`config.mk`:
```
export PLATFORM = ihp-sg13g2
export DESIGN_NAME = keypad_scanner
export DESIGN_NICKNAME = d
export VERILOG_FILES = /design/src/rtl/keypad_pkg.sv /design/src/rtl/keypad_scanner_scan_timer.sv /design/src/rtl/keypad_scanner.sv
export SDC_FILE = /design/constraint.sdc
export NUM_CORES = 1
export LEC_CHECK = 0
export CELL_PAD_IN_SITES_DETAIL_PLACEMENT = 1
export CELL_PAD_IN_SITES_GLOBAL_PLACEMENT = 2
export CORE_ASPECT_RATIO = 1.2
export CORE_UTILIZATION = 25
export CTS_BUF_LIST = sg13g2_buf_4
export DETAILED_ROUTE_END_ITERATION = 7
export DONT_BUFFER_PORTS = 1
export GPL_TIMING_DRIVEN = 0
export PLACE_DENSITY = 0.53
export SYNTH_ARGS = -nofsm -noshare
export SYNTH_HDL_FRONTEND = slang
export SYNTH_SLANG_ARGS = --single-unit
export TNS_END_PERCENT = 20
```
`constraint.sdc`:
```
create_clock -name clk -period 1.5 [get_ports clk]
set_input_delay 0 -clock clk [delete_from_list [all_inputs] [get_ports clk]]
set_output_delay 0 -clock clk [all_outputs]
set_load 0.005 [all_outputs]
```
`src/rtl/keypad_pkg.sv`:
```
// Shared types and constants for the 4x4 keypad column scanner.
package keypad_pkg;

   typedef enum logic [1:0] {
      NONE   = 2'd0,
      SINGLE = 2'd1,
      MULTI  = 2'd2
   } scan_res_e;

   typedef enum logic [0:0] {
      IDLE = 1'b0,
      HELD = 1'b1
   } key_state_e;

   localparam logic [3:0] KEY_COL_RST = 4'b1110;

   function automatic logic [2:0] popcount4(input logic [3:0] v);
      logic [2:0] n;
      n = '0;
      for (int unsigned i = 0; i < 4; i++) begin
         n = n + {2'b00, v[i]};
      end
      return n;
   endfunction

   // Index of the lowest set bit; only meaningful when exactly one bit is set.
   function automatic logic [1:0] bit_index4(input logic [3:0] v);
      logic [1:0] idx;
      idx = '0;
      for (int unsigned i = 0; i < 4; i++) begin
         if (v[3-i]) idx = 2'(3 - i);
      end
      return idx;
   endfunction

endpackage

```
`src/rtl/keypad_scanner_scan_timer.sv`:
```
// Column dwell timer: settle counter plus 2-bit column counter with a sample strobe.
module scan_timer #(
   parameter int unsigned SETTLE_CYCLES = 1000
) (
   input  logic       clk,
   input  logic       rst,
   output logic [1:0] col_o,
   output logic       sample_en_o
);

   localparam int unsigned CW = (SETTLE_CYCLES > 1) ? $clog2(SETTLE_CYCLES) : 1;

   logic [CW-1:0] settle_q, settle_d;
   logic [1:0]    col_q, col_d;

   assign sample_en_o = (settle_q == CW'(SETTLE_CYCLES - 1));
   assign col_o       = col_q;

   always_comb begin
      settle_d = settle_q + 1'b1;
      col_d    = col_q;
      if (sample_en_o) begin
         settle_d = '0;
         col_d    = col_q + 2'd1;
      end
   end

   always_ff @(posedge clk) begin
      if (rst) begin
         settle_q <= '0;
         col_q    <= '0;
      end else begin
         settle_q <= settle_d;
         col_q    <= col_d;
      end
   end

endmodule

```
`src/rtl/keypad_scanner.sv`:
```
// 4x4 matrix keypad scanner: rotates the driven column, classifies each full
// scan and debounces across scans before reporting a single held key.
module keypad_scanner
   import keypad_pkg::*;
#(
   parameter int unsigned SETTLE_CYCLES  = 1000,
   parameter int unsigned DEBOUNCE_SCANS = 4
) (
   input  logic       clk,
   input  logic       rst,
   input  logic [3:0] KEY_ROW,
   output logic [3:0] KEY_COL,
   output logic [3:0] key_code,
   output logic       key_valid,
   output logic       key_held
);

   localparam int unsigned MW = $clog2(DEBOUNCE_SCANS + 1);

   logic [1:0]  col;
   logic        sample_en;

   logic [3:0]  row_s1_q, row_s2_q;
   logic [3:0]  rows_act;
   logic [3:0]  key_col_q, key_col_d;
   logic [1:0]  acc_cnt_q, acc_cnt_d;
   logic [3:0]  acc_code_q, acc_code_d;
   scan_res_e   prev_res_q, prev_res_d;
   logic [3:0]  prev_code_q, prev_code_d;
   logic [MW-1:0] match_q, match_d;
   key_state_e  state_q, state_d;
   logic [3:0]  code_q, code_d;
   logic        valid_q, valid_d;

   logic [2:0]  nbits;
   logic [2:0]  acc_sum;
   logic [1:0]  acc_cnt_new;
   logic [3:0]  code_new;
   scan_res_e   res;
   logic        same;
   logic        reached;

   scan_timer #(
      .SETTLE_CYCLES(SETTLE_CYCLES)
   ) u_scan_timer (
      .clk        (clk),
      .rst        (rst),
      .col_o      (col),
      .sample_en_o(sample_en)
   );

   assign rows_act = ~row_s2_q;

   always_comb begin
      key_col_d   = key_col_q;
      acc_cnt_d   = acc_cnt_q;
      acc_code_d  = acc_code_q;
      prev_res_d  = prev_res_q;
      prev_code_d = prev_code_q;
      match_d     = match_q;
      state_d     = state_q;
      code_d      = code_q;
      valid_d     = 1'b0;
      same        = 1'b0;
      reached     = 1'b0;

      // Bit count saturates at 2: anything beyond one pressed switch is MULTI.
      nbits       = popcount4(rows_act);
      acc_sum     = {1'b0, acc_cnt_q} + nbits;
      acc_cnt_new = (acc_sum >= 3'd2) ? 2'd2 : acc_sum[1:0];
      code_new    = acc_code_q;
      if (acc_cnt_q == 2'd0 && nbits == 3'd1) code_new = {col, bit_index4(rows_act)};

      res = NONE;
      if (acc_cnt_new == 2'd1)      res = SINGLE;
      else if (acc_cnt_new == 2'd2) res = MULTI;

      if (sample_en) begin
         key_col_d = ~(4'b0001 << (col + 2'd1));
         if (col != 2'd3) begin
            acc_cnt_d  = acc_cnt_new;
            acc_code_d = code_new;
         end else begin
            acc_cnt_d   = '0;
            acc_code_d  = '0;
            same        = (res == prev_res_q) && (res != SINGLE || code_new == prev_code_q);
            match_d     = same ? ((match_q == MW'(DEBOUNCE_SCANS)) ? match_q : match_q + 1'b1)
                               : MW'(1);
            // Only the scan that brings the run up to the target acts; a
            // saturated run must be broken before another press is accepted.
            reached     = (match_d == MW'(DEBOUNCE_SCANS)) &&
                          !(same && match_q == MW'(DEBOUNCE_SCANS));
            prev_res_d  = res;
            prev_code_d = code_new;
            if (reached) begin
               case (state_q)
                  IDLE: if (res == SINGLE) begin
                     state_d = HELD;
                     code_d  = code_new;
                     valid_d = 1'b1;
                  end
                  HELD: if (res == NONE || (res == SINGLE && code_new != code_q)) begin
                     state_d = IDLE;
                  end
                  default: state_d = IDLE;
               endcase
            end
         end
      end
   end

   always_ff @(posedge clk) begin
      if (rst) begin
         row_s1_q    <= '1;
         row_s2_q    <= '1;
         key_col_q   <= KEY_COL_RST;
         acc_cnt_q   <= '0;
         acc_code_q  <= '0;
         prev_res_q  <= NONE;
         prev_code_q <= '0;
         match_q     <= '0;
         state_q     <= IDLE;
         code_q      <= '0;
         valid_q     <= 1'b0;
      end else begin
         row_s1_q    <= KEY_ROW;
         row_s2_q    <= row_s1_q;
         key_col_q   <= key_col_d;
         acc_cnt_q   <= acc_cnt_d;
         acc_code_q  <= acc_code_d;
         prev_res_q  <= prev_res_d;
         prev_code_q <= prev_code_d;
         match_q     <= match_d;
         state_q     <= state_d;
         code_q      <= code_d;
         valid_q     <= valid_d;
      end
   end

   assign KEY_COL   = key_col_q;
   assign key_code  = code_q;
   assign key_valid = valid_q;
   assign key_held  = (state_q == HELD);

endmodule

```
Yosys cells after proc, flatten, opt, wreduce, memory -nomap -nowiden
Index checks and enable logic that the tools add are counted.
{"block": "totals", "register_bits": 45, "out_inout_bits": 10}
{"block": "op_classes", "n_bitwise": 6, "addsub": 7, "magnitude_cmp": 1, "n_eq_ne": 12, "n_mux": 15, "n_reduce_logical": 15, "n_shift": 1}
{"cell": "$mux W2", "n": 8}
{"cell": "$add A10 B1 Y10 const B", "n": 1}
{"cell": "$eq A10 B10 Y1 const B", "n": 1}
{"cell": "$mux W4", "n": 2}
{"cell": "$not A4 Y4", "n": 2}
{"cell": "$eq A3 B3 Y1 const B", "n": 2}
{"cell": "$mux W3", "n": 2}
{"cell": "$logic_and A1 B1 Y1", "n": 5}
{"cell": "$reduce_and A5 Y1", "n": 1}
{"cell": "$reduce_or A5 Y1", "n": 1}
{"cell": "$eq A2 B1 Y1 const B", "n": 2}
{"cell": "$eq A4 B4 Y1", "n": 1}
{"cell": "$logic_not A2 Y1", "n": 2}
{"cell": "$ne A4 B4 Y1", "n": 1}
{"cell": "$not A1 Y1", "n": 4}
{"cell": "$shl A1 B2 Y4 const A", "n": 1}
{"cell": "$add A2 B1 Y3", "n": 1}
{"cell": "$add A2 B3 Y3", "n": 1}
{"cell": "$add A3 B1 Y3", "n": 1}
{"cell": "$add A3 B1 Y3 const B", "n": 1}
{"cell": "$eq A3 B1 Y1 const B", "n": 1}
{"cell": "$ge A3 B2 Y1 const B", "n": 1}
{"cell": "$reduce_and A3 Y1", "n": 1}
{"cell": "$add A1 B1 Y2", "n": 1}
{"cell": "11 further kinds", "n": 13}

Depth between registers and ports, before layout
Gate-level depths: netlist (run 1).
{"block": "depth", "ltp_word": 18, "mapped_depth": 9}

By module
Synthesis (run 1) repeated with hierarchy kept, for this count alone.
{"block": "hier_totals", "hier_cells": 278, "area_unflattened_um2": 4562.9}
{"module": "keypad_scanner", "area_per_inst_um2": 3419.8, "seq_area_each_um2": 1616.6, "cells_per_inst": 212, "n_inst": 1}
{"module": "scan_timer", "area_per_inst_um2": 1143.0, "seq_area_each_um2": 587.9, "cells_per_inst": 66, "n_inst": 1}

Worst setup path before layout (run 1)
Ideal clock, no wire load.
{"block": "synth_timing", "path_kind": "register to register", "startpoint": "reg u_scan_timer.settle_q[4]", "endpoint": "reg code_q[0], in the netlist key_code[0]", "path_stages_with_launch": 10, "arrival_ns": 1.360, "setup_time_ns": 0.118, "t_required_ns": 1.382, "setup_slack_ns": 0.022, "synth_period_minus_slack_ns": 1.478, "n_path_buf": 1, "path_cell_list": "dfrbpq_1 nand3b_1 nor4_2 and3_1 buf_2 nand3_1 nor4_1 and2_1 nand2_2 mux2_1"}
{"block": "synth_via", "elab_chain_len": 2}
{"item": "from (decl)", "line_no": "keypad_scanner_scan_timer.sv:13", "text": "logic [CW-1:0] settle_q, settle_d;"}
{"item": "from (signal assigned)", "line_no": "keypad_scanner_scan_timer.sv:33", "text": "settle_q <= settle_d;"}
{"item": "$eq A10 B10 Y1", "line_no": "keypad_scanner_scan_timer.sv:16", "text": "assign sample_en_o = (settle_q == CW'(SETTLE_CYCLES - 1));"}
{"item": "$reduce_and A5 Y1 (no line)"}
{"item": "to (signal assigned)", "line_no": "keypad_scanner.sv:135", "text": "code_q <= code_d;"}
{"item": "to (decl)", "line_no": "keypad_scanner.sv:32", "text": "logic [3:0] code_q, code_d;"}
Every way passes these cells.
A chain may end at the register's enable or synchronous reset.

Worst setup path after layout (run 1)
{"block": "layout_timing", "startpoint": "reg acc_cnt_q[0]", "endpoint": "reg code_q[3], in the netlist key_code[3]"}
{"block": "layout_via", "elab_chain_len": 13, "word_cells_on_any_way": 22, "cone_classes": "1 x add/sub; 1 x order compare; 7 x eq/ne; 5 x mux; 8 x reduce/logical"}
{"item": "from (decl)", "line_no": "keypad_scanner.sv:26", "text": "logic [1:0] acc_cnt_q, acc_cnt_d;"}
{"item": "from (signal assigned)", "line_no": "keypad_scanner.sv:129", "text": "acc_cnt_q <= acc_cnt_d;"}
{"item": "$add A2 B3 Y3", "line_no": "keypad_scanner.sv:69", "text": "acc_sum = {1'b0, acc_cnt_q} + nbits;"}
{"item": "$ge A3 B2 Y1", "line_no": "keypad_scanner.sv:70", "text": "acc_cnt_new = (acc_sum >= 3'd2) ? 2'd2 : acc_sum[1:0];"}
{"item": "$mux W2", "line_no": "keypad_scanner.sv:70"}
{"item": "$eq A2 B2 Y1", "line_no": "keypad_scanner.sv:76", "text": "else if (acc_cnt_new == 2'd2) res = MULTI;"}
{"item": "$mux W2", "line_no": "keypad_scanner.sv:76"}
{"item": "$mux W2", "line_no": "keypad_scanner.sv:75", "text": "if (acc_cnt_new == 2'd1) res = SINGLE;"}
{"item": "$ne A2 B1 Y1", "line_no": "keypad_scanner.sv:86", "text": "same = (res == prev_res_q) && (res != SINGLE || code_new == prev_code_q);"}
{"item": "$logic_or A1 B1 Y1", "line_no": "keypad_scanner.sv:86"}
{"item": "$logic_and A1 B1 Y1", "line_no": "keypad_scanner.sv:86"}
{"item": "$mux W3 / $logic_and A1 B1 Y1 (equally long branches)", "line_no": "keypad_scanner.sv:87, keypad_scanner.sv:92"}
{"item": "$eq A3 B3 Y1 / $logic_not A1 Y1 (equally long branches)", "line_no": "keypad_scanner.sv:91, keypad_scanner.sv:92"}
{"item": "$logic_and A1 B1 Y1", "line_no": "keypad_scanner.sv:91", "text": "reached = (match_d == MW'(DEBOUNCE_SCANS)) &&"}
{"item": "$reduce_and A5 Y1 (no line)"}
Parallel ways exist; a longest one is shown, timed or not.

==> results.ini, run 1 <==
[outcome]
status = finished with violations
violations = negative setup slack

[timing]
max_freq_mhz = 629
setup_tns_ns = -0.530
drv_fanout = 0
rsz0062_at_grt = true
setup_viol = 9
fin_ws_ns = -0.0899
fin_skew_ns = 0.00693
fin_crit_ns = 1.59
hold_viol = 0
holdWs_ns = 0.0412
drv_slew = 0
max_slew.worst_pin.slew_ns = 0.338
max-slew-margin-rel_pct = 86.5
finalCritPeriodShare_pct = 106

[synth]
synth_most_common_cell = dfrbpq_1
synth_comb_area_leader = simple AND/OR/NAND/NOR gates
synth_compound_area_share_pct = 9.70
yosys_warnings = 1
synthCells = 260
syn_area_um2 = 4280
synthSimpleGateAreaFrac_pct = 24.5
synth_top_area_cell = dfrbpq_1
synth.distinct_cells = 29
synth_seq_cells = 45
yosys.area_share.xor_xnor_pct = 7.12
ys.flop_type = dfrbpq_1
synth_top_area_share_pct = 51.5
muxShareOfSynthArea_pct = 2.54
netlist_top_cells_count = dfrbpq_1 (45), nor2_1 (26), nand2_1 (18), or2_1 (17), inv_1 (16)
syn_area_per_cell_um2 = 16.5
seq_area_frac_synth_pct = 51.5
synth_area_leaders = dfrbpq_1 (52%), nor2_1 (4.4%), xor2_1 (3.7%)

[floorplan]
taps = 0
pin_count = 16
die_y_um = 178
die_w_um = 154
core_area_um2 = 16600
initial_core_util_pct = 25.7
die_area_um2 = 27500
rows = 37

[setup_path]
crit_path_max_incr_delay_ns = 0.20
endpoint_kind = flop
crit_path_cell_trace = buf_4, nor2_2, nand4_1, buf_2, o21ai_1, buf_2, xnor2_1, nor4_2, a21o_2, nand2_2, mux2_1
path_max_fanout = 8
arrival_ns = 1.71
crit_top_cell = buf_2
cp-start-kind = flop
worstSetupPathType = flop to flop
reg2reg_depth = 11
worst-path-stages = 11
path_buf_inv = 3
cp.required_ns = 1.62
crit_slowest_cell = dfrbpq_1
timing.critical_path.max_delay_family = simple AND/OR/NAND/NOR gates

[power]
p_leak_uw = 0.700
power_per_cell_area_nw_per_um2 = 435
vdd_drop_max_mv = 6.73

[clocking]
clock_latency_ns = 0.24
clockBufferDepth = 2
clkTransAtPathRegs_ns = 0.05
cts.sinks = 45
cts_root_buffer = buf_4
cts_tree = built
numCtsBuffers = 9
htreeDepth = 3

[drt]
first_pass_iters = 4
vias = 1884
postRouteWirelength_um = 8530
antenna_left = 0
first_iter_violations = 46
vias_per_cell = 5.31
metal3_length_um = 3130
metal4_wirelength_um = 203
highest_layer = Metal4
post_drt_wl_per_cell_um = 24.0
wl_metal2_um = 5200
drc = 0

[final_layout]
nFillCells = 1240
postLayoutCellArea_um2 = 5230
finalNonFillerCells = 355
drive_above_1_share_pct = 10.1
nets = 360
area_growth_pct = 22.2
antenna_cells = 0

[placed_design]
dp_hpwl_um = 6270
io_buffer_count = 0
dp.cells = 314
place_area_um2 = 4670
place.gp.congestion = 0.436
post-place-ws_ns = -0.462

[global_route]
grt.overflow.total = 0
grt_first_pass_wirelength_um = 13500
grt_max_degree = 9
groute.usage.overall_pct = 4.59
antenna_found_initial = 0
grt_pass1_vias = 2072

[min_path]
min-delay-path-class = primary input to flop
worstHoldPathCells = 3

[run]
cap_violations = 0

worst register-to-register path, stage by stage, from the launching register on:
cell	delay [ns]
dfrbpq_1	0.20
buf_4	0.10
nor2_2	0.10
nand4_1	0.15
buf_2	0.12
o21ai_1	0.06
buf_2	0.12
xnor2_1	0.07
nor4_2	0.11
a21o_2	0.17
nand2_2	0.11
mux2_1	0.16
layout make-up:
| cell class | instances | area [µm²] | area share (%) |
|---|---|---|---|
| Inverter | 16 | 87.1 | 1.67 |
| Clock buffer | 9 | 131 | 2.50 |
| Tie cell | 45 | 327 | 6.25 |
| Clock inverter | 3 | 16.3 | 0.312 |
| Sequential cell | 45 | 2210 | 42.2 |
| Multi-Input combinational cell | 185 | 1910 | 36.6 |
| Timing Repair Buffer | 39 | 401 | 7.67 |
| Buffer | 13 | 147 | 2.81 |
metal layers:
layer	vias up	GRT usage [%]
Metal3	24	6.05
Metal2	813	13.1
Metal1	1047	-
Metal4	0	0.134
Metal5	-	0
where the power goes:
part | switching (µW) | internal (µW)
combinational | 80.3 | 67.1
sequential | 7.08 | 1600
clock | 288 | 227
cell usage in the layout (no fill, tap or decap):
master and count:
buf_8 3, a21oi_2 2, xnor2_1 10, a22oi_1 5, nand3b_1 4, nor3_1 6
buf_1 31, buf_2 9, nor4_1 1, dlygate4sd3_1 5, a21oi_1 11, o21ai_1 14
mux2_1 6, inv_1 19, nand4_1 3, nor4_2 2, nor2_2 1, nand2_1 17
dfrbpq_1 43, a21o_2 1, buf_16 1, tiehi 45, a21o_1 7, and2_1 5
and3_1 6, and2_2 1, nand3_1 12, a221oi_1 1, dfrbpq_2 2, buf_4 12
or4_1 1, or3_1 1, or2_1 17, nor2b_1 6, nor2_1 25, xor2_1 11
nand2_2 2, nand2b_1 7
repair_timing:
item,CTS,global route
endpoints found under the setup margin,9,17
resized for setup,18,8
endpoints found under the hold margin,7,0
setup buffers,20,4
hold buffers,5,0
pin swaps,16,9
kinds of logic (layout without fill, tap and decap cells):
kind of cell           Yosys count  after routing
buffers and inverters           29             80
AND/OR/NAND/NOR                117            117
AO/OA/AOI/OAI                   41             41
multiplexers                     6              6
other                            1             45
flip-flops                      45             45
XOR/XNOR                        21             21
flip-flops by register name, summed over array words and instances, names as in the netlist, 2 cells and up:
signal                 flops
u_scan_timer.settle_q     10
KEY_COL                    4
acc_code_q                 4
key_code                   4
prev_code_q                4
row_s1_q                   4
row_s2_q                   4
match_q                    3
acc_cnt_q                  2
prev_res_q                 2
u_scan_timer.col_o         2
through the flow:
stage	utilization [%]	power, µW
2_1_floorplan	-	1710
3_3_place_gp	27.6	1740
3_5_place_dp	28.1	1740
4_1_cts	30.9	2300
5_1_grt	31.4	2380
6_report	31.4	2270
path summary, 6_finish.rpt:
check,slack (ns),to,from
setup reg to reg,-0.09,key_code[3],acc_cnt_q[0]
hold reg to reg,0.29,row_s2_q[1],row_s1_q[1]
setup / recovery,-0.09,key_code[3],acc_cnt_q[0]
hold / removal,0.04,u_scan_timer.settle_q[7],rst
Note: power is estimated with default switching activity, not from simulation.
==> inputs of run 2 (changes only) <==
Settings changed: CORE_UTILIZATION 25 to 30, PLACE_DENSITY 0.53 to 0.62.
==> run 2 against run 1 <==
  * The flow still finishes with violations (negative setup slack)
  * Global-route usage grew 0.26 points
  * Sequential cell count is the same
  * Wire length shrank 5.6%
  * Utilization grew 6.1 points
  * Clock skew shrank 0.0020 ns
  * Largest cell class unchanged
  * Largest power group unchanged
  * Highest routed layer unchanged
==> results.ini, run 2 (same netlist as run 1, synthesis figures left out) <==
[floorplan]
taps = 0  ; unchanged
die_area_um2 = 23900  ; -13%
die_y_um = 166  ; -7.0%
core_area_um2 = 13900  ; -16%
rows = 34  ; -8.1%
initial_core_util_pct = 30.7  ; +5.0 points
die_w_um = 144  ; -6.7%
pin_count = 16  ; unchanged

[outcome]
status = finished with violations
violations = negative setup slack

[clocking]
htreeDepth = 3  ; unchanged
cts.sinks = 45  ; unchanged
clock_latency_ns = 0.24  ; about the same
cts_tree = built
cts_root_buffer = buf_4
clockBufferDepth = 2  ; unchanged
numCtsBuffers = 9  ; unchanged
clkTransAtPathRegs_ns = 0.05  ; about the same

[drt]
vias_per_cell = 5.27  ; -0.64%
drc = 0  ; unchanged
first_pass_iters = 4  ; unchanged
antenna_left = 0  ; unchanged
vias = 1893  ; +0.48%
first_iter_violations = 79  ; +72%
post_drt_wl_per_cell_um = 22.4  ; -6.7%
postRouteWirelength_um = 8050  ; -5.6%

[setup_path]
path_max_fanout = 7  ; -1
endpoint_kind = flop
cp.required_ns = 1.61  ; about the same
cp-start-kind = flop
reg2reg_from = row_s2_q[1]
reg2reg_to = key_held
critical_path.startpoint = row_s2_q[1]
reg2reg_slack_ns = -0.12  ; -0.03 ns
reg2reg_depth = 11  ; unchanged
worstSetupPathType = flop to flop
arrival_ns = 1.73  ; +0.02 ns
endpoint = key_held

[final_layout]
drive_above_1_share_pct = 10.0  ; -0.11 points
nFillCells = 1020  ; -18%
final_cell_mix = tiehi (45), dfrbpq_1 (43), buf_1 (37)
top_register = u_scan_timer.settle_q
antenna_cells = 0  ; unchanged
final_common_cell = tiehi
area_growth_pct = 22.3  ; about the same
postLayoutCoreUtil_pct = 37.5  ; +6.1 points
nets = 364  ; +1.1%
largest_reg_flops = 10  ; unchanged

[global_route]
grt_first_pass_wirelength_um = 12800  ; -5.3%
antenna_found_initial = 0  ; unchanged
grt_pass1_vias = 1973  ; -4.8%
grt.overflow.total = 0  ; unchanged
groute.usage.overall_pct = 4.85  ; +0.26 points
grt_max_degree = 9  ; unchanged

[timing]
drv_fanout = 0  ; unchanged
max_slew.worst_pin.slew_ns = 0.263  ; -0.0749 ns
setup_viol = 9  ; unchanged
hold_viol = 0  ; unchanged
max_freq_mhz = 616  ; -2.0%
max-slew-margin-rel_pct = 89.5  ; +3.0 points
holdWs_ns = 0.0357  ; -0.00554 ns
finalCritPeriodShare_pct = 108  ; +2.2 points
rsz0062_at_grt = true
drv_slew = 0  ; unchanged
fin_skew_ns = 0.00497  ; -0.00196 ns
fin_crit_ns = 1.62  ; +0.0324 ns
fin_ws_ns = -0.122  ; -0.0324 ns

[min_path]
min-delay-path-class = primary input to flop

[power]
vdd_drop_max_mv = 4.21  ; -37%
power_per_cell_area_nw_per_um2 = 434  ; -0.27%
p_leak_uw = 0.531  ; -24%

[placed_design]
io_buffer_count = 0  ; unchanged
place.gp.congestion = 0.444  ; +2.0%
dp_hpwl_um = 5770  ; -8.0%

[run]
cap_violations = 0  ; unchanged

[run 2: cell count changes in the layout (fill, tap and decap cells not counted)]
| cell | before | now |
|---|---|---|
| nor3_2 | 0 | 2 |
| buf_8 | 3 | 4 |
| nor3_1 | 6 | 4 |
| a21oi_2 | 2 | 0 |
| nor2_1 | 25 | 24 |
| nor2_2 | 1 | 2 |
| nand2_2 | 2 | 3 |
| nand2_1 | 17 | 16 |
| buf_1 | 31 | 37 |
| a21oi_1 | 11 | 13 |
| buf_4 | 12 | 10 |
| buf_16 | 1 | 0 |
[run 2: per-stage QoR]
stage	TNS [ns]	power [µW]	setup WS [ns]	area (µm²)	std cells
after global placement	-2.97	1740	-0.372	4600	304
after global routing	-2.06	2360	-0.248	5230	359
after detailed placement	-3.37	1740	-0.413	4670	314
after CTS	-0.381	2290	-0.0656	5150	349
final	-0.848	2270	-0.122	5230	359
after floorplan	0	1710	0.0221	4600	304
[run 2: repair_timing]
| action | in CTS | in global routing |
|---|---|---|
| setup endpoints to repair | 9 | 15 |
| setup buffers | 18 | 10 |
| pin swaps | 18 | 9 |
| resized for setup | 22 | 4 |
| endpoints found under the hold margin | 7 | 0 |
| hold buffers | 5 | 0 |
[run 2: final cells by class]
class                   instances  area [µm²]  share of cell area (%)
plain buffers                  13         132                    2.53
clock buffers                   9         131                    2.50
tie cells                      45         327                    6.24
inverters                      16        87.1                    1.66
multi-input cells             185        1920                    36.8
flip-flops and latches         45        2210                    42.2
repair buffers                 43         408                    7.80
clock inverters                 3        16.3                   0.312
[run 2: critical path: stages, from the launching register on]
cell	delay, ns
dfrbpq_1	0.20
buf_8	0.08
xor2_1	0.16
nand4_1	0.15
buf_2	0.11
buf_1	0.07
nand3_1	0.09
nand2_2	0.11
xor2_1	0.11
or4_1	0.22
and3_1	0.09
o21ai_1	0.09
[run 2: metal layers]
metal / track usage, % / routed length (µm) / up-vias
Metal2: 13.9 / 4890 / 819
Metal4: 0.134 / 132 / 0
Metal3: 6.35 / 3030 / 19
Metal1: - / - / 1055
Metal5: 0 / 0 / -
[run 2: worst min path at each step]
stage | startpoint | end | slack, ns | cells after the start
after global routing | rst | u_scan_timer.settle_q[8] | 0.04 | 3
after detailed placement | KEY_ROW[1] | row_s1_q[1] | 0.11 | 1
final | rst | u_scan_timer.settle_q[8] | 0.04 | 3
after global placement | KEY_ROW[3] | row_s1_q[3] | 0.11 | 1
after floorplan | KEY_ROW[0] | row_s1_q[0] | 0.11 | 1
after CTS | rst | u_scan_timer.settle_q[3] | 0.03 | 3
[run 2: power by group]
part | total (µW) | internal [µW] | switching (µW)
combinational | 145 | 65.8 | 79.5
sequential | 1610 | 1600 | 6.36
clock | 514 | 227 | 286
total | 2270 | 1900 | 372
==> inputs of run 3 (changes only) <==
Settings changed: CORE_UTILIZATION 30 to 39, PLACE_DENSITY 0.62 to 0.78.
==> run 3 against run 2 <==
  * The run still ends with negative setup slack unresolved
  * Clock skew down 0.00097 ns
  * Cell count is 0.84% higher
  * Maximum frequency increased by 4.5%
  * Final area is 1.7% higher
  * Clock power fell by 2%
  * Power hardly changed
  * Count of clock-buffer cells in the layout unchanged
  * Combinational power grew 3%
  * Critical path depth shrank 1
  * Critical path type unchanged
==> results.ini, run 3 (same netlist as run 1, synthesis figures left out) <==
[outcome]
status = finished with violations
violations = negative setup slack

[placed_design]
place_area_um2 = 4670  ; unchanged
post-place-ws_ns = -0.450  ; -0.0372 ns
dp_hpwl_um = 5880  ; +2.0%
io_buffer_count = 0  ; unchanged
place.gp.congestion = 0.444  ; about the same
dp.cells = 314  ; unchanged

[setup_path]
endpoint_kind = flop
cp-start-kind = flop
arrival_ns = 1.67  ; -0.06 ns
path_buf_inv = 2  ; -1
cp.required_ns = 1.62  ; about the same
crit_slowest_cell = dfrbpq_2
path_max_fanout = 8  ; +1
timing.critical_path.max_delay_family = simple AND/OR/NAND/NOR gates
crit_path_max_incr_delay_ns = 0.20  ; -0.02 ns
worstSetupPathType = flop to flop
crit_path_cell_trace = buf_8, or2_1, nor3_1, o21ai_1, buf_2, xnor2_1, nor4_2, a21o_2, nand2_2, mux2_1

[global_route]
groute.usage.overall_pct = 6.21  ; +1.4 points
grt_pass1_vias = 2012  ; +2.0%
grt_max_degree = 9  ; unchanged
antenna_found_initial = 0  ; unchanged
grt_first_pass_wirelength_um = 13000  ; +1.9%
grt.overflow.total = 0  ; unchanged

[clocking]
clock_latency_ns = 0.23  ; about the same
clockBufferDepth = 2  ; unchanged
cts.sinks = 45  ; unchanged
clkTransAtPathRegs_ns = 0.05  ; about the same
numCtsBuffers = 9  ; unchanged
cts_root_buffer = buf_4
cts_tree = built
htreeDepth = 3  ; unchanged

[drt]
metal3_length_um = 2980  ; -1.7%
post_drt_wl_per_cell_um = 22.7  ; +1.4%
postRouteWirelength_um = 8230  ; +2.2%
first_pass_iters = 4  ; unchanged
first_iter_violations = 114  ; +44%
wl_metal2_um = 5130  ; +4.8%
drc = 0  ; unchanged
metal4_wirelength_um = 130  ; -1.5%
antenna_left = 0  ; unchanged
vias = 1967  ; +3.9%
vias_per_cell = 5.43  ; +3.0%

[final_layout]
drive_above_1_share_pct = 11.9  ; +1.9 points
final_common_cell = tiehi
final_cell_mix = tiehi (45), buf_1 (39), dfrbpq_1 (37)
postLayoutCoreUtil_pct = 51.1  ; +14 points
finalNonFillerCells = 362  ; +0.84%
nets = 367  ; +0.82%
area_growth_pct = 24.4
largest_reg_flops = 10  ; unchanged
top_register = u_scan_timer.settle_q
postLayoutCellArea_um2 = 5320  ; +1.7%
antenna_cells = 0  ; unchanged

[floorplan]
pin_count = 16  ; unchanged
taps = 0  ; unchanged
die_w_um = 131  ; -9.3%
core_area_um2 = 10400  ; -25%
die_y_um = 150  ; -9.7%
die_area_um2 = 19600  ; -18%
initial_core_util_pct = 41.1  ; +10 points
rows = 29  ; -15%

[power]
p_leak_uw = 0.309  ; -42%
power_per_cell_area_nw_per_um2 = 426  ; -1.8%
vdd_drop_max_mv = 2.56  ; -39%

[min_path]
min-delay-path-class = primary input to flop

[timing]
max_slew.worst_pin.slew_ns = 0.282  ; +0.0190 ns
hold_viol = 0  ; unchanged
max-slew-margin-rel_pct = 88.7  ; -0.76 points
drv_slew = 0  ; unchanged
fin_skew_ns = 0.00400  ; -0.000969 ns
rsz0062_at_grt = true
fin_crit_ns = 1.55  ; -0.0692 ns
fin_ws_ns = -0.0531  ; +0.0692 ns
max_freq_mhz = 644  ; +4.5%
setup_viol = 7  ; -2
finalCritPeriodShare_pct = 104  ; -4.6 points
holdWs_ns = 0.0542  ; +0.0186 ns
drv_fanout = 0  ; unchanged

[run]
cap_violations = 0  ; unchanged

run 3: area by class of cell:
class / instances / area (µm²)
multi-input cells: 185 / 1930
fillers: 716 / 5090
clock inverters: 3 / 16.3
inverters: 16 / 87.1
flip-flops and latches: 45 / 2220
repair buffers: 49 / 504
clock buffers: 9 / 131
tie cells: 45 / 327
plain buffers: 10 / 109
run 3: stage by stage:
stage                     power (µW)  TNS, ns
after global placement          1740    -2.85
after CTS                       2280   -0.260
after global routing            2360    -1.19
final                           2270   -0.237
after floorplan                 1710        0
after detailed placement        1740    -3.72
run 3: where the power goes:
group | internal, µW | total [µW] | switching, µW
logic | 70.1 | 149 | 79.0
clock network | 227 | 502 | 275
registers | 1610 | 1620 | 9.10
total | 1900 | 2270 | 363
run 3: what timing repair did:
action,4_1_cts,5_1_grt
endpoints found under the hold margin,7,4
setup buffers,18,15
setup endpoints to repair,9,27
gates resized for setup,29,13
hold buffers,5,1
pin swaps,17,15
run 3: final timing paths:
| kind | slack, ns | to | from | depth (start not counted) |
|---|---|---|---|---|
| worst max-delay path | -0.05 | key_code[0] | acc_cnt_q[0] | 10 |
| worst min-delay path | 0.05 | key_code[0] | rst | 3 |
| worst max register to register | -0.05 | key_code[0] | acc_cnt_q[0] | 10 |
| worst min register to register | 0.29 | row_s2_q[1] | row_s1_q[1] | 1 |
run 3: routing by layer:
metal,track usage [%],vias to the layer above,share of wire [%]
Metal5,0,-,0
Metal4,0,0,1.6
Metal3,8.05,29,36
Metal2,18.4,877,62
Metal1,-,1061,-
run 3: worst reg2reg max path, stage by stage (launching register included):
cell,delay [ns]
dfrbpq_2,0.20
buf_8,0.09
or2_1,0.14
nor3_1,0.13
o21ai_1,0.10
buf_2,0.10
xnor2_1,0.10
nor4_2,0.15
a21o_2,0.18
nand2_2,0.10
mux2_1,0.15
